## src/rtl/uart_tx_cfg.sv

```systemverilog
// Configurable UART transmitter: start, DATA_BITS data (LSB first),
// optional parity, 1 or 2 stop bits, one-word holding register.
module uart_tx_cfg #(
   parameter int CLKS_PER_BIT = 1736,
   parameter int DATA_BITS    = 8,
   parameter int PARITY       = 0,
   parameter int STOP_BITS    = 1
) (
   input  logic                 clk,
   input  logic                 rst,
   input  logic                 in_valid,
   input  logic [DATA_BITS-1:0] data_in,
   output logic                 in_ready,
   output logic                 tx_o,
   output logic                 busy_o,
   output logic                 done_o
);

   typedef enum logic [2:0] {
      S_IDLE,
      S_START,
      S_DATA,
      S_PAR,
      S_STOP
   } state_e;

   localparam logic [12:0] CNT_LAST  = 13'(CLKS_PER_BIT - 1);
   localparam logic [3:0]  DATA_LAST = 4'(DATA_BITS - 1);
   localparam logic [3:0]  STOP_LAST = 4'(STOP_BITS - 1);
   localparam logic        PAR_EN    = (PARITY != 0);
   localparam logic        PAR_ODD   = (PARITY == 2);

   state_e               state_q, state_d;
   logic [12:0]          cnt_q, cnt_d;
   logic [3:0]           idx_q, idx_d;
   logic [DATA_BITS-1:0] shift_q, shift_d;
   logic [DATA_BITS-1:0] hold_q, hold_d;
   logic                 hold_full_q, hold_full_d;

   logic                 accept;
   logic                 bit_end;
   logic                 last_stop;
   logic [DATA_BITS-1:0] data_sel;

   assign accept    = in_valid && !hold_full_q;
   assign bit_end   = (cnt_q == CNT_LAST);
   assign last_stop = (state_q == S_STOP) && bit_end && (idx_q == STOP_LAST);
   assign data_sel  = shift_q >> idx_q;

   assign in_ready = ~hold_full_q;
   assign busy_o   = (state_q != S_IDLE);
   assign done_o   = last_stop;

   always_ff @(posedge clk or posedge rst) begin
      if (rst) begin
         state_q     <= S_IDLE;
         cnt_q       <= '0;
         idx_q       <= '0;
         shift_q     <= '0;
         hold_q      <= '0;
         hold_full_q <= 1'b0;
      end else begin
         state_q     <= state_d;
         cnt_q       <= cnt_d;
         idx_q       <= idx_d;
         shift_q     <= shift_d;
         hold_q      <= hold_d;
         hold_full_q <= hold_full_d;
      end
   end

   always_comb begin
      state_d     = state_q;
      cnt_d       = bit_end ? '0 : cnt_q + 13'd1;
      idx_d       = idx_q;
      shift_d     = shift_q;
      hold_d      = hold_q;
      hold_full_d = hold_full_q;
      if (accept) begin
         hold_d      = data_in;
         hold_full_d = 1'b1;
      end
      unique case (state_q)
         S_IDLE: begin
            cnt_d = '0;
            idx_d = '0;
            if (hold_full_q) begin
               state_d     = S_START;
               shift_d     = hold_q;
               hold_full_d = 1'b0;
            end
         end
         S_START: begin
            if (bit_end) state_d = S_DATA;
         end
         S_DATA: begin
            if (bit_end) begin
               if (idx_q == DATA_LAST) begin
                  idx_d   = '0;
                  state_d = PAR_EN ? S_PAR : S_STOP;
               end else begin
                  idx_d = idx_q + 4'd1;
               end
            end
         end
         S_PAR: begin
            if (bit_end) state_d = S_STOP;
         end
         S_STOP: begin
            if (bit_end) begin
               if (idx_q == STOP_LAST) begin
                  idx_d = '0;
                  // a word arriving on this very edge chains directly
                  if (hold_full_q) begin
                     state_d     = S_START;
                     shift_d     = hold_q;
                     hold_full_d = 1'b0;
                  end else if (accept) begin
                     state_d     = S_START;
                     shift_d     = data_in;
                     hold_full_d = 1'b0;
                  end else begin
                     state_d = S_IDLE;
                  end
               end else begin
                  idx_d = idx_q + 4'd1;
               end
            end
         end
         default: state_d = S_IDLE;
      endcase
   end

   always_comb begin
      tx_o = 1'b1;
      unique case (state_q)
         S_START: tx_o = 1'b0;
         S_DATA:  tx_o = data_sel[0];
         S_PAR:   tx_o = (^shift_q) ^ PAR_ODD;
         default: tx_o = 1'b1;
      endcase
   end

endmodule

```

## config.mk

```make
export PLATFORM = asap7
export DESIGN_NAME = uart_tx_cfg
export DESIGN_NICKNAME = d
export VERILOG_FILES = /design/src/rtl/uart_tx_cfg.sv
export SDC_FILE = /design/constraint.sdc
export NUM_CORES = 1
export LEC_CHECK = 0
export ABC_AREA = 1
export BUFFER_PORTS_ARGS = -buffer_cell BUFx2_ASAP7_75t_R
export CORE_MARGIN = 0.75
export CORE_UTILIZATION = 60
export CORNER = WC
export CTS_CLUSTER_SIZE = 16
export DETAILED_ROUTE_END_ITERATION = 16
export PLACE_DENSITY_LB_ADDON = 0.12
export SYNTH_ARGS = -nofsm -noshare
export SYNTH_HDL_FRONTEND = slang
export SYNTH_SLANG_ARGS = --single-unit
```

## constraint.sdc

```tcl
# times in ps, capacitances in fF
create_clock -name clk -period 470 [get_ports clk]
set_input_delay 94 -clock clk [delete_from_list [all_inputs] [get_ports clk]]
set_output_delay 94 -clock clk [all_outputs]
set_load 2 [all_outputs]
```

=== Yosys cells after proc, flatten, opt, wreduce, memory -nomap -nowiden ===
Cells that the tools add are included.

* Shift-type cells: 1
* Equal/unequal tests: 14
* Bitwise operators: 1
* $add $sub $neg: 2
* Reduce and logical (&&, ||, !) cells: 13
* Mux-type cells: 31

{| class="wikitable"
|+ Operator list
! kind !! number
|-
| $mux 8 || 5
|-
| $mux 13 || 2
|-
| $mux 3 || 7
|-
| $mux 4 || 4
|-
| $pmux 8 s2 || 1
|-
| $pmux 3 s5 || 1
|-
| $add 13x1->13 const B || 1
|-
| $eq 13x11->1 const B || 1
|-
| $ne 2x2->1 const B || 6
|-
| $pmux 4 s3 || 1
|-
| $mux 1 || 8
|-
| $reduce_xor 8->1 || 1
|-
| $shr 8x4->1 || 1
|-
| $reduce_and 7->1 || 1
|-
| $eq 3x2->1 const B || 2
|-
| $reduce_bool 3->1 || 2
|-
| $reduce_and 5->1 || 1
|-
| $add 4x1->4 const B || 1
|-
| $eq 4x3->1 const B || 1
|-
| $logic_not 4->1 || 1
|-
| $eq 3x1->1 const B || 1
|-
| $eq 3x3->1 const B || 1
|-
| $logic_and 1x1->1 || 3
|-
| $logic_not 3->1 || 1
|-
| other kinds (8) || 8
|}

* Logic and storage cells: 68
* Register bits: 37
* Output and inout bits: 4

=== Logic depth before layout (Yosys ltp) ===
Gate-level depths: netlist (run 1).

* Depth in word-level cells: 8
* Gate-level depth with buffers: 8
* Mapped depth without buffers: 7

=== Least setup slack after synthesis (run 1) ===
No wires, ideal clock.

* Path kind: reg2reg
* From: reg state_q[2]
* To: reg idx_q[0]
* Clock period less this slack: 397.3 ps
* Path slack: 72.7 ps
* Stages on the path, launching flop included: 7
* Data arrival time: 360.5 ps
* Required time: 433.2 ps
* Path buffers: 0
* Path through: DFFASRHQNx1 -> INVx3 -> NOR3x1 -> NOR2x1 -> NOR2x2 -> OR2x2 -> OAI21x1

* Word-level cells in the longest chain between the ends: 3
* Elaborated cells on any way between the ends: 8

{| class="wikitable"
|+ RTL lines
! what !! RTL line !! source
|-
| start: declaration || 33 || <nowiki>state_e state_q, state_d;</nowiki>
|-
| start signal: assignment || 63 || <nowiki>state_q <= state_d;</nowiki>
|-
| $eq 3x2->1 (tied with other cells) || 83 || <nowiki>unique case (state_q)</nowiki>
|-
| $ne 2x2->1 (no source line) / $reduce_bool 3->1 (equally long branches) || -- ||
|-
| $reduce_and 3->1 (no source line) || -- ||
|-
| end signal: assignment || 65 || <nowiki>idx_q <= idx_d;</nowiki>
|-
| end: declaration || 35 || <nowiki>logic [3:0] idx_q, idx_d;</nowiki>
|}

Several ways; a longest one is shown, not always the timed one.
A chain may end at the register's enable or synchronous reset.

=== Worst setup path after layout (run 1) ===
* From: reg shift_q[4]
* To: out tx_o

* Word-level cells in the longest chain between the ends: 2
* Elaborated cells on any way between the ends: 3

{| class="wikitable"
|+ RTL lines
! what !! RTL line !! source
|-
| start: declaration || 36 || <nowiki>logic [DATA_BITS-1:0] shift_q, shift_d;</nowiki>
|-
| start signal: assignment || 66 || <nowiki>shift_q <= shift_d;</nowiki>
|-
| $shr 8x4->1 / $reduce_xor 8->1 (equally long branches) || 48, 139 ||
|-
| $pmux 1 s3 * || 136 || <nowiki>unique case (state_q)</nowiki>
|-
| end: declaration || 14 || <nowiki>output logic tx_o,</nowiki>
|}

Mark *: on every way between the ends. The rest lies on a longest branch, timed or not.

==> results of run 1 <==
[through the flow]
stage / cell area [um2] / TNS [ps]
floorplan: 38.5 / 0
global placement: 41.2 / 0
detailed placement: 41.2 / 0
CTS: 43.2 / -53.0
global route: 43.3 / -86.1
finish: 43.3 / -45.2
[what timing repair did]
item / CTS / global route
resized for setup: 5 / 0
setup endpoints to repair: 3 / 2
pin swaps: 7 / 3
gates cloned: 0 / 0
setup buffers: 14 / 1
endpoints found under the hold margin: 0 / 0
[critical path: cells and delay by family (launching register included)]
family | cells | cell delay [ps]
buffers and inverters | 1 | 32
AO/OA/AOI/OAI | 1 | 18
AND/OR/NAND/NOR | 1 | 22
flip-flops | 1 | 108
XOR/XNOR | 3 | 142
[registers in the layout, indices dropped and copies added, names as in the netlist]
name / flops
hold_full_q: 1
cnt_q: 13
idx_q: 4
state_q: 3
hold_q: 8
shift_q: 8
[Yosys cell counts, types with 2 or more instances]
cell type    number
DFFASRHQNx1      37
XOR2x2           10
NOR2x2            6
INVx2             3
AOI21x1          10
NAND2x1          20
NOR3x1            6
OAI21x1          35
NAND2x2           3
OR3x1             2
AND3x1            7
AO21x1           25
NAND3x2           3
OA21x2            5
INVx1            34
NAND3x1           2
BUFx6f            4
AND2x2            9
BUFx2             3
NOR2x1           38
[final timing paths]
kind	from	end	cells after the start
min in group asynchronous	rst	cnt_q[7]	2
hold / removal	data_in[4]	hold_q[4]	2
setup reg to reg	state_q[1]	shift_q[6]	8
max in group asynchronous	rst	shift_q[5]	2
hold reg to reg	hold_q[7]	shift_q[7]	2
setup / recovery	shift_q[4]	tx_o	6
[power by group]
part | leakage, uW | switching, uW | internal (uW)
clock | 0.0141 | 23.1 | 24.0
sequential | 0.0769 | 3.85 | 56.6
combinational | 0.417 | 10.7 | 11.3
[logic make-up after synthesis]
logic type / after synthesis
other: 1
DFF: 37
and+or+nand+nor: 99
AOI/OAI and AO/OA: 76
buffers and inverters: 46
xor gates and xnor gates: 10
[area by class of cell]
| type | count | area, um2 |
|---|---|---|
| clock buffers | 8 | 0.846 |
| repair buffers | 41 | 3.08 |
| multi-input cells | 185 | 20.3 |
| well taps | 56 | 1.63 |
| tie cells | 37 | 1.62 |
| flip-flops and latches | 37 | 14.0 |
| fillers | 334 | 15.9 |
| inverters | 38 | 1.78 |
[layer usage]
metal / up-vias / wire length, um / track usage (%)
M5: 0 / 10 / 2.21
M1: 970 / - / -
M3: 116 / 289 / 17.5
M2: 1325 / 241 / 22.5
M7: - / 0 / 0
M4: 14 / 43 / 1.92
M6: 0 / 0 / 0
==> impl_metrics.csv, run 1 <==
group,metric,value,unit
sta,fin_skew,8.35,ps
routing,drt_pass1_iterations,4,
critical_path,crit_chain,"XOR2x2, XOR2x2, XOR2x2, NAND2x1, OAI21x1, BUFx3",
clocking,root_buffer,"BUFx2",
clocking,clk_latency,78,ps
place,gp_congestion,0.583,
synthesis,synthArstFlopShare,100,%
critical_path,critPathKind,"reg -> out",
synthesis,synth_seq_cells,37,
routing,initialDrtViolationCount,50,
synthesis,synth_fa_ha_area_share,0,%
routing,drc_errors,0,
critical_path,max_stage_delay,108,ps
critical_path,path_max_fanout,2,
place,hpwlAfterDp,453,um
sta,min_period,495,ps
synthesis,ys.flop_type,"DFFASRHQNx1",
synthesis,synth_cells,269,
layout,syn_to_final_growth,17.2,%
routing,via_count,2425,
critical_path,cp-end-kind,"primary output",
synthesis,yosysTopAreaCellShare,37.9,%
global_routing,grt_pass1_vias,2225,
critical_path,crit_top_cell,"XOR2x2",
clocking,cts_hold_buffers,0,
critical_path,required,376,ps
sta,fmax,2020,MHz
power,peakVddDrop,1.18,mV
place,placed_cells,379,
clocking,clock-sinks,37,
synthesis,synth-compound-area-share,21.8,%
outcome,violations,"setup timing",
layout,insertedDiodeCount,0,
routing,ant_nets,0,
sta,hold_violations,0,
layout,fin_util,73.2,%
sta,slew_violations,0,
power,p_per_area,3000,nW/um2
routing,routed_wl,584,um
clocking,cts_max_level,2,
worst_hold_path,hold_path_class,"in -> reg",
layout,drive_above_1_share,27.7,%
synthesis,synth_comb_area_leader,"simple AND/OR/NAND/NOR gates",
critical_path,cp-start-kind,"flip-flop",
critical_path,critPathSlowestCell,"DFFASRHQNx1",
clocking,cts_buffers,5,
synthesis,synth_area_leaders,"DFFASRHQNx1, OAI21x1, NOR2x1",
routing,post_drt_wl_per_cell,1.45,um
global_routing,grt-ovfl-total,0,
synthesis,yosysSeqAreaShare,37.9,%
layout,mostFrequentLayoutCells,"BUFx2, NOR2x1, DFFASRHQNx1, TIEHIx1, OAI21x1",
job,max-cap-violations,0,
global_routing,grt_max_degree,38,
synthesis,synth.distinct_cells,27,
layout,layout.nets,356,
place,io_buffers,14,
die,core_area,59.2,um2
synthesis,ys_warn_count,1,
clocking,cts_tree,"built",
layout,mostFrequentLayoutCell,"BUFx2",
place,dp_slack,42.1,ps
die,rows,28,
synthesis,syn_area_per_cell,0.137,um2
power,p_leak,0.508,uW
die,ios,15,
sta,setup_violations,2,
sta,min_period_over_period,105,%
routing,viasPerCell,6.03,
clocking,clk_pin_slew,52,ps
die,die_h,9.35,um
sta,maxSlewHeadroom,23.4,%
die,initial_utilization,62.4,%
layout,finalNonFillerCells,402,
sta,fin_ws,-25.0,ps
critical_path,reg2reg_setup_slack,43,ps
global_routing,grt_first_pass_wirelength,1.01,mm
die,dieArea,87.4,um2
critical_path,cp.arrival,401,ps
global_routing,grt_usage,9.04,%
clocking,clockBufferDepth,2,
sta,hold_ws,40.2,ps
synthesis,netlist_area,37.0,um2
synthesis,yosys.area.top_type,"DFFASRHQNx1",
synthesis,synth_xor_xnor_area_share,4.34,%
outcome,status,"finished, violations left",
sta,worstMarginPinSlew,245,ps
power,total_power,130,uW
die,fp.dieW,9.35,um
sta,rsz0062_at_grt,"true",
synthesis,yosys.area_share.simple,28.7,%
(Power assumes the default switching activity.)
==> inputs of run 2 (changes only) <==
==> constraint.sdc (replaced) <==
# times in ps, capacitances in fF
create_clock -name clk -period 641 [get_ports clk]
set_input_delay 128.2 -clock clk [delete_from_list [all_inputs] [get_ports clk]]
set_output_delay 128.2 -clock clk [all_outputs]
set_load 2 [all_outputs]
==> impl_metrics.csv, run 2 (synthesized netlist as in run 1, its figures left out) <==
group,metric,value,unit
outcome,status,"completed",
routing,viasPerCell,6.16,
die,dieArea,87.4,um2
layout,largest_reg_flops,13,
critical_path,reg2reg_setup_slack,194,ps
sta,fin_setup_tns,0,ps
routing,drc_errors,0,
critical_path,path_delay_family,"flip-flops",
critical_path,required,513,ps
die,rows,28,
worst_hold_path,hold_path_end,"hold_q[7]",
layout,layout.nets,329,
critical_path,critPathSlowestCell,"DFFASRHQNx1",
routing,initialDrtViolationCount,15,
routing,via_count,2304,
layout,top_register,"cnt_q",
die,fp.dieW,9.35,um
power,pwr-share-comb,18.0,%
critical_path,rr_worst_depth,5,
clocking,clock-sinks,37,
clocking,cts_tree,"built",
layout,syn_to_final_growth,10.7,%
clocking,cts_hold_buffers,0,
clocking,cts_buffers,5,
layout,mostFrequentLayoutCells,"NOR2x1, DFFASRHQNx1, TIEHIx1, OAI21x1, INVx1",
power,peakVddDrop,0.820,mV
clocking,clockBufferDepth,2,
die,die_h,9.35,um
routing,ant_nets,0,
critical_path,crit_top_cell,"AOI21x1",
power,swShare,30.2,%
sta,fmax,1730,MHz
power,p_int,61.2,uW
die,ios,15,
sta,fin_ws,62.6,ps
place,dp_slack,156,ps
die,core_area,59.2,um2
clocking,clk_latency,78,ps
critical_path,r2r_end,"shift_q[3]",
sta,setup_violations,0,
critical_path,critPathKind,"reg -> out",
critical_path,cp.arrival,450,ps
worst_hold_path,hold_path_depth,2,
clocking,postCtsSetupBuffers,0,
global_routing,grt_pass1_vias,2202,
sta,min_period,578,ps
clocking,root_buffer,"BUFx2",
critical_path,cp-end-kind,"primary output",
clocking,cts_resized,0,
critical_path,cp-start-kind,"flip-flop",
layout,final_cell_area,40.9,um2
layout,drive_above_1_share,20.4,%
critical_path,max_stage_delay,135,ps
global_routing,grt_first_pass_wirelength,953,um
global_routing,grt_usage,8.38,%
critical_path,crit_chain,"INVx1, OA21x2, AOI21x1, AOI21x1, AOI21x1, OAI21x1, BUFx2",
layout,mostFrequentLayoutCell,"NOR2x1",
power,p_per_area,2160,nW/um2
sta,maxSlewHeadroom,23.2,%
sta,fin_skew,8.61,ps
sta,rsz0062_at_grt,"false",
critical_path,r2r-start,"state_q[1]",
routing,drt_pass1_iterations,2,
place,hpwlAfterDp,423,um
place,gp_congestion,0.583,
place,place_area,40.3,um2
sta,slew_violations,0,
place,io_buffers,14,
worst_hold_path,hold_path_class,"in -> reg",
die,initial_utilization,62.4,%
power,p_switching,26.7,uW
power,seqPwrFrac,50.5,%
layout,top_regs,"cnt_q (13), hold_q (8), shift_q (8)",
clocking,clk_pin_slew,50,ps
critical_path,cp_num_buf_inv,2,
routing,routed_wl,540,um
layout,insertedDiodeCount,0,
power,p_clk_share,31.4,%
worst_hold_path,hold_start,"data_in[7]",
power,p_leak,0.446,uW
job,max-cap-violations,0,
global_routing,grt_max_degree,38,
sta,min_period_over_period,90.2,%
critical_path,path_max_fanout,7,
routing,post_drt_wl_per_cell,1.44,um
clocking,cts_max_level,2,
sta,worstMarginPinSlew,246,ps
sta,hold_violations,0,
global_routing,grt-ovfl-total,0,
run 2: cell types whose count changed in the layout (fill, tap and decap cells not counted):
| cell | previous run | this run |
|---|---|---|
| BUFx2 | 41 | 20 |
| BUFx3 | 6 | 0 |
| BUFx10 | 2 | 0 |
| INVx1 | 31 | 33 |
| INVx2 | 6 | 4 |
| BUFx8 | 0 | 1 |
| NOR2x1 | 37 | 38 |
| NOR2x2 | 7 | 6 |
run 2: final cells by class:
cell class,instances,area (um2)
multi-input cells,185,20.3
inverters,38,1.75
repair buffers,14,1.02
fillers,332,18.3
well taps,56,1.63
clock buffers,7,0.612
tie cells,37,1.62
flip-flops and latches,37,14.0
run 2: stage by stage:
step	power, uW	hold slack (ps)	util (%)	cells
after detailed placement	61.6	109	68.1	367
after global routing	91.8	69.0	69.1	374
after CTS	88.9	73.6	69.1	374
final	88.3	76.1	69.1	374
after global placement	61.5	107	68.1	367
after floorplan	59.3	103	-	305
run 2: worst max-delay path by stage:
stage	slack, ps	depth (start not counted)	startpoint	to
after floorplan	219	7	idx_q[0]	tx_o
final	63	7	idx_q[0]	tx_o
after global routing	35	7	idx_q[0]	tx_o
after CTS	60	7	idx_q[0]	tx_o
after global placement	162	7	idx_q[0]	tx_o
after detailed placement	156	7	idx_q[0]	tx_o
run 2: metal layers:
| layer | vias up | share of wire, % | wire, um | GRT usage [%] |
|---|---|---|---|---|
| M7 | - | 0 | 0 | 0 |
| M6 | 0 | 0 | 0 | 0 |
| M5 | 0 | 1.7 | 9 | 2.11 |
| M4 | 11 | 6.1 | 33 | 2.11 |
| M3 | 79 | 48 | 260 | 15.4 |
| M2 | 1299 | 44 | 236 | 21.5 |
| M1 | 915 | - | - | - |
run 2: power by group through the flow:
stage / combinational [uW] / sequential, uW / clock (uW)
after global routing: 16.8 / 45.0 / 29.9
after CTS: 15.9 / 44.6 / 28.4
after detailed placement: 15.9 / 45.7 / 0
after floorplan: 13.8 / 45.5 / 0
final: 15.9 / 44.6 / 27.7
after global placement: 15.9 / 45.6 / 0
==> inputs of run 3 (changes only) <==
--- a/config.mk
+++ b/config.mk
@@ -8,7 +8,7 @@
 export ABC_AREA = 1
 export BUFFER_PORTS_ARGS = -buffer_cell BUFx2_ASAP7_75t_R
 export CORE_MARGIN = 0.75
-export CORE_UTILIZATION = 60
+export CORE_UTILIZATION = 66
 export CORNER = WC
 export CTS_CLUSTER_SIZE = 16
 export DETAILED_ROUTE_END_ITERATION = 16
==> impl_metrics.csv, run 3 (synthesized netlist as in run 1, its figures left out) <==
group,metric,value,unit
layout,layout.nets,329,
sta,fmax,1710,MHz
routing,drt_pass1_iterations,3,
die,die_h,8.98,um
clocking,cts_max_level,2,
die,dieArea,80.7,um2
routing,drc_errors,0,
critical_path,max_stage_delay,137,ps
global_routing,grt_first_pass_wirelength,935,um
clocking,clk_pin_slew,57,ps
routing,ant_nets,0,
outcome,status,"completed",
critical_path,cp-start-kind,"flip-flop",
sta,setup_violations,0,
clocking,cts_hold_buffers,0,
clocking,clk_latency,79,ps
global_routing,grt_usage,9.22,%
power,p_per_area,2200,nW/um2
routing,initialDrtViolationCount,44,
place,placed_cells,365,
layout,top_regs,"cnt_q (13), hold_q (8), shift_q (8)",
sta,worstMarginPinSlew,237,ps
layout,multi_input_area,20.3,um2
clocking,postCtsSetupBuffers,0,
layout,insertedDiodeCount,0,
power,peakVddDrop,0.940,mV
critical_path,cp.arrival,455,ps
global_routing,grt-ovfl-total,0,
clocking,root_buffer,"BUFx2",
clocking,clockBufferDepth,2,
critical_path,crit_top_cell,"AOI21x1",
layout,largest_reg_flops,13,
routing,top_layer,"M5",
place,io_buffers,14,
global_routing,grt_max_degree,38,
critical_path,required,513,ps
power,total_power,90.1,uW
sta,slew_violations,0,
layout,final_cell_area,41.0,um2
clocking,cts_tree,"built",
die,fp.dieW,8.98,um
routing,wl_m3,268,um
sta,min_period,583,ps
clocking,cts_resized,0,
die,initial_utilization,68.0,%
die,ios,15,
place,gp_congestion,0.588,
layout,fill_cells,296,
critical_path,critPathSlowestCell,"DFFASRHQNx1",
critical_path,cp-end-kind,"primary output",
sta,rsz0062_at_grt,"false",
layout,area.sequential,14.0,um2
critical_path,reg2reg_setup_slack,191,ps
sta,min_period_over_period,91.0,%
place,place_area,40.3,um2
routing,wl_m4,39,um
routing,viasPerCell,6.08,
critical_path,critPathKind,"reg -> out",
sta,fin_setup_tns,0,ps
layout,finalNonFillerCells,373,
job,max-cap-violations,0,
critical_path,path_delay_family,"flip-flops",
power,p_leak,0.447,uW
critical_path,crit_chain,"INVx1, OA21x2, AOI21x1, AOI21x1, AOI21x1, OAI21x1, BUFx2",
place,hpwlAfterDp,421,um
layout,mostFrequentLayoutCell,"NOR2x1",
die,core_area,54.3,um2
clocking,clock-sinks,37,
worst_hold_path,hold_path_class,"in -> reg",
layout,syn_to_final_growth,10.8,%
global_routing,grt_pass1_vias,2139,
sta,fin_skew,9.05,ps
critical_path,cp_num_buf_inv,2,
routing,post_drt_wl_per_cell,1.45,um
clocking,cts_buffers,5,
layout,mostFrequentLayoutCells,"NOR2x1, DFFASRHQNx1, TIEHIx1, OAI21x1, INVx1",
layout,top_register,"cnt_q",
sta,maxSlewHeadroom,25.9,%
critical_path,path_max_fanout,7,
die,rows,27,
routing,via_count,2267,
layout,drive_above_1_share,20.7,%
routing,routed_wl,539,um
routing,wl_m2,222,um
sta,hold_violations,0,
==> run 3: cell count changes in the layout (fill, tap and decap cells not counted), sizes merged <==
cell | before | now
INV | 38 | 40
BUF | 21 | 20
==> run 3: report_power, final <==
part	leakage [uW]	internal [uW]	switching, uW	total [uW]
logic	0.360	8.15	7.49	16.0
registers	0.0769	41.5	2.96	44.5
clock network	0.0105	11.6	18.1	29.6
==> run 3: metrics by stage <==
step	util, %	hold slack, ps	worst slack, ps
2_1_floorplan	-	103	219
5_1_grt	75.4	68.8	38.6
3_3_place_gp	74.1	108	162
6_report	75.4	74.1	57.6
3_5_place_dp	74.1	108	156
4_1_cts	75.4	72.5	57.7
==> run 3: worst paths after layout <==
path | depth (start not counted) | startpoint | end
setup / recovery | 7 | idx_q[0] | tx_o
hold / removal | 2 | data_in[5] | hold_q[5]
setup reg to reg | 6 | state_q[2] | idx_q[0]
hold reg to reg | 2 | hold_q[5] | shift_q[5]
max in group asynchronous | 2 | rst | shift_q[6]
min in group asynchronous | 2 | rst | hold_q[1]
==> run 3: layer usage <==
metal / track usage [%] / up-vias
M7: 0 / -
M6: 0 / 0
M5: 1.82 / 0
M4: 2.05 / 11
M3: 18.0 / 104
M2: 23.1 / 1236
M1: - / 916
==> run 3: final cells by class <==
class | instances | share of cell area, %
multi-input cells | 185 | 49.5
flip-flops and latches | 37 | 34.2
inverters | 38 | 4.27
tie cells | 37 | 3.95
well taps | 54 | 3.84
repair buffers | 14 | 2.49
clock buffers | 6 | 1.32
clock inverters | 2 | 0.392
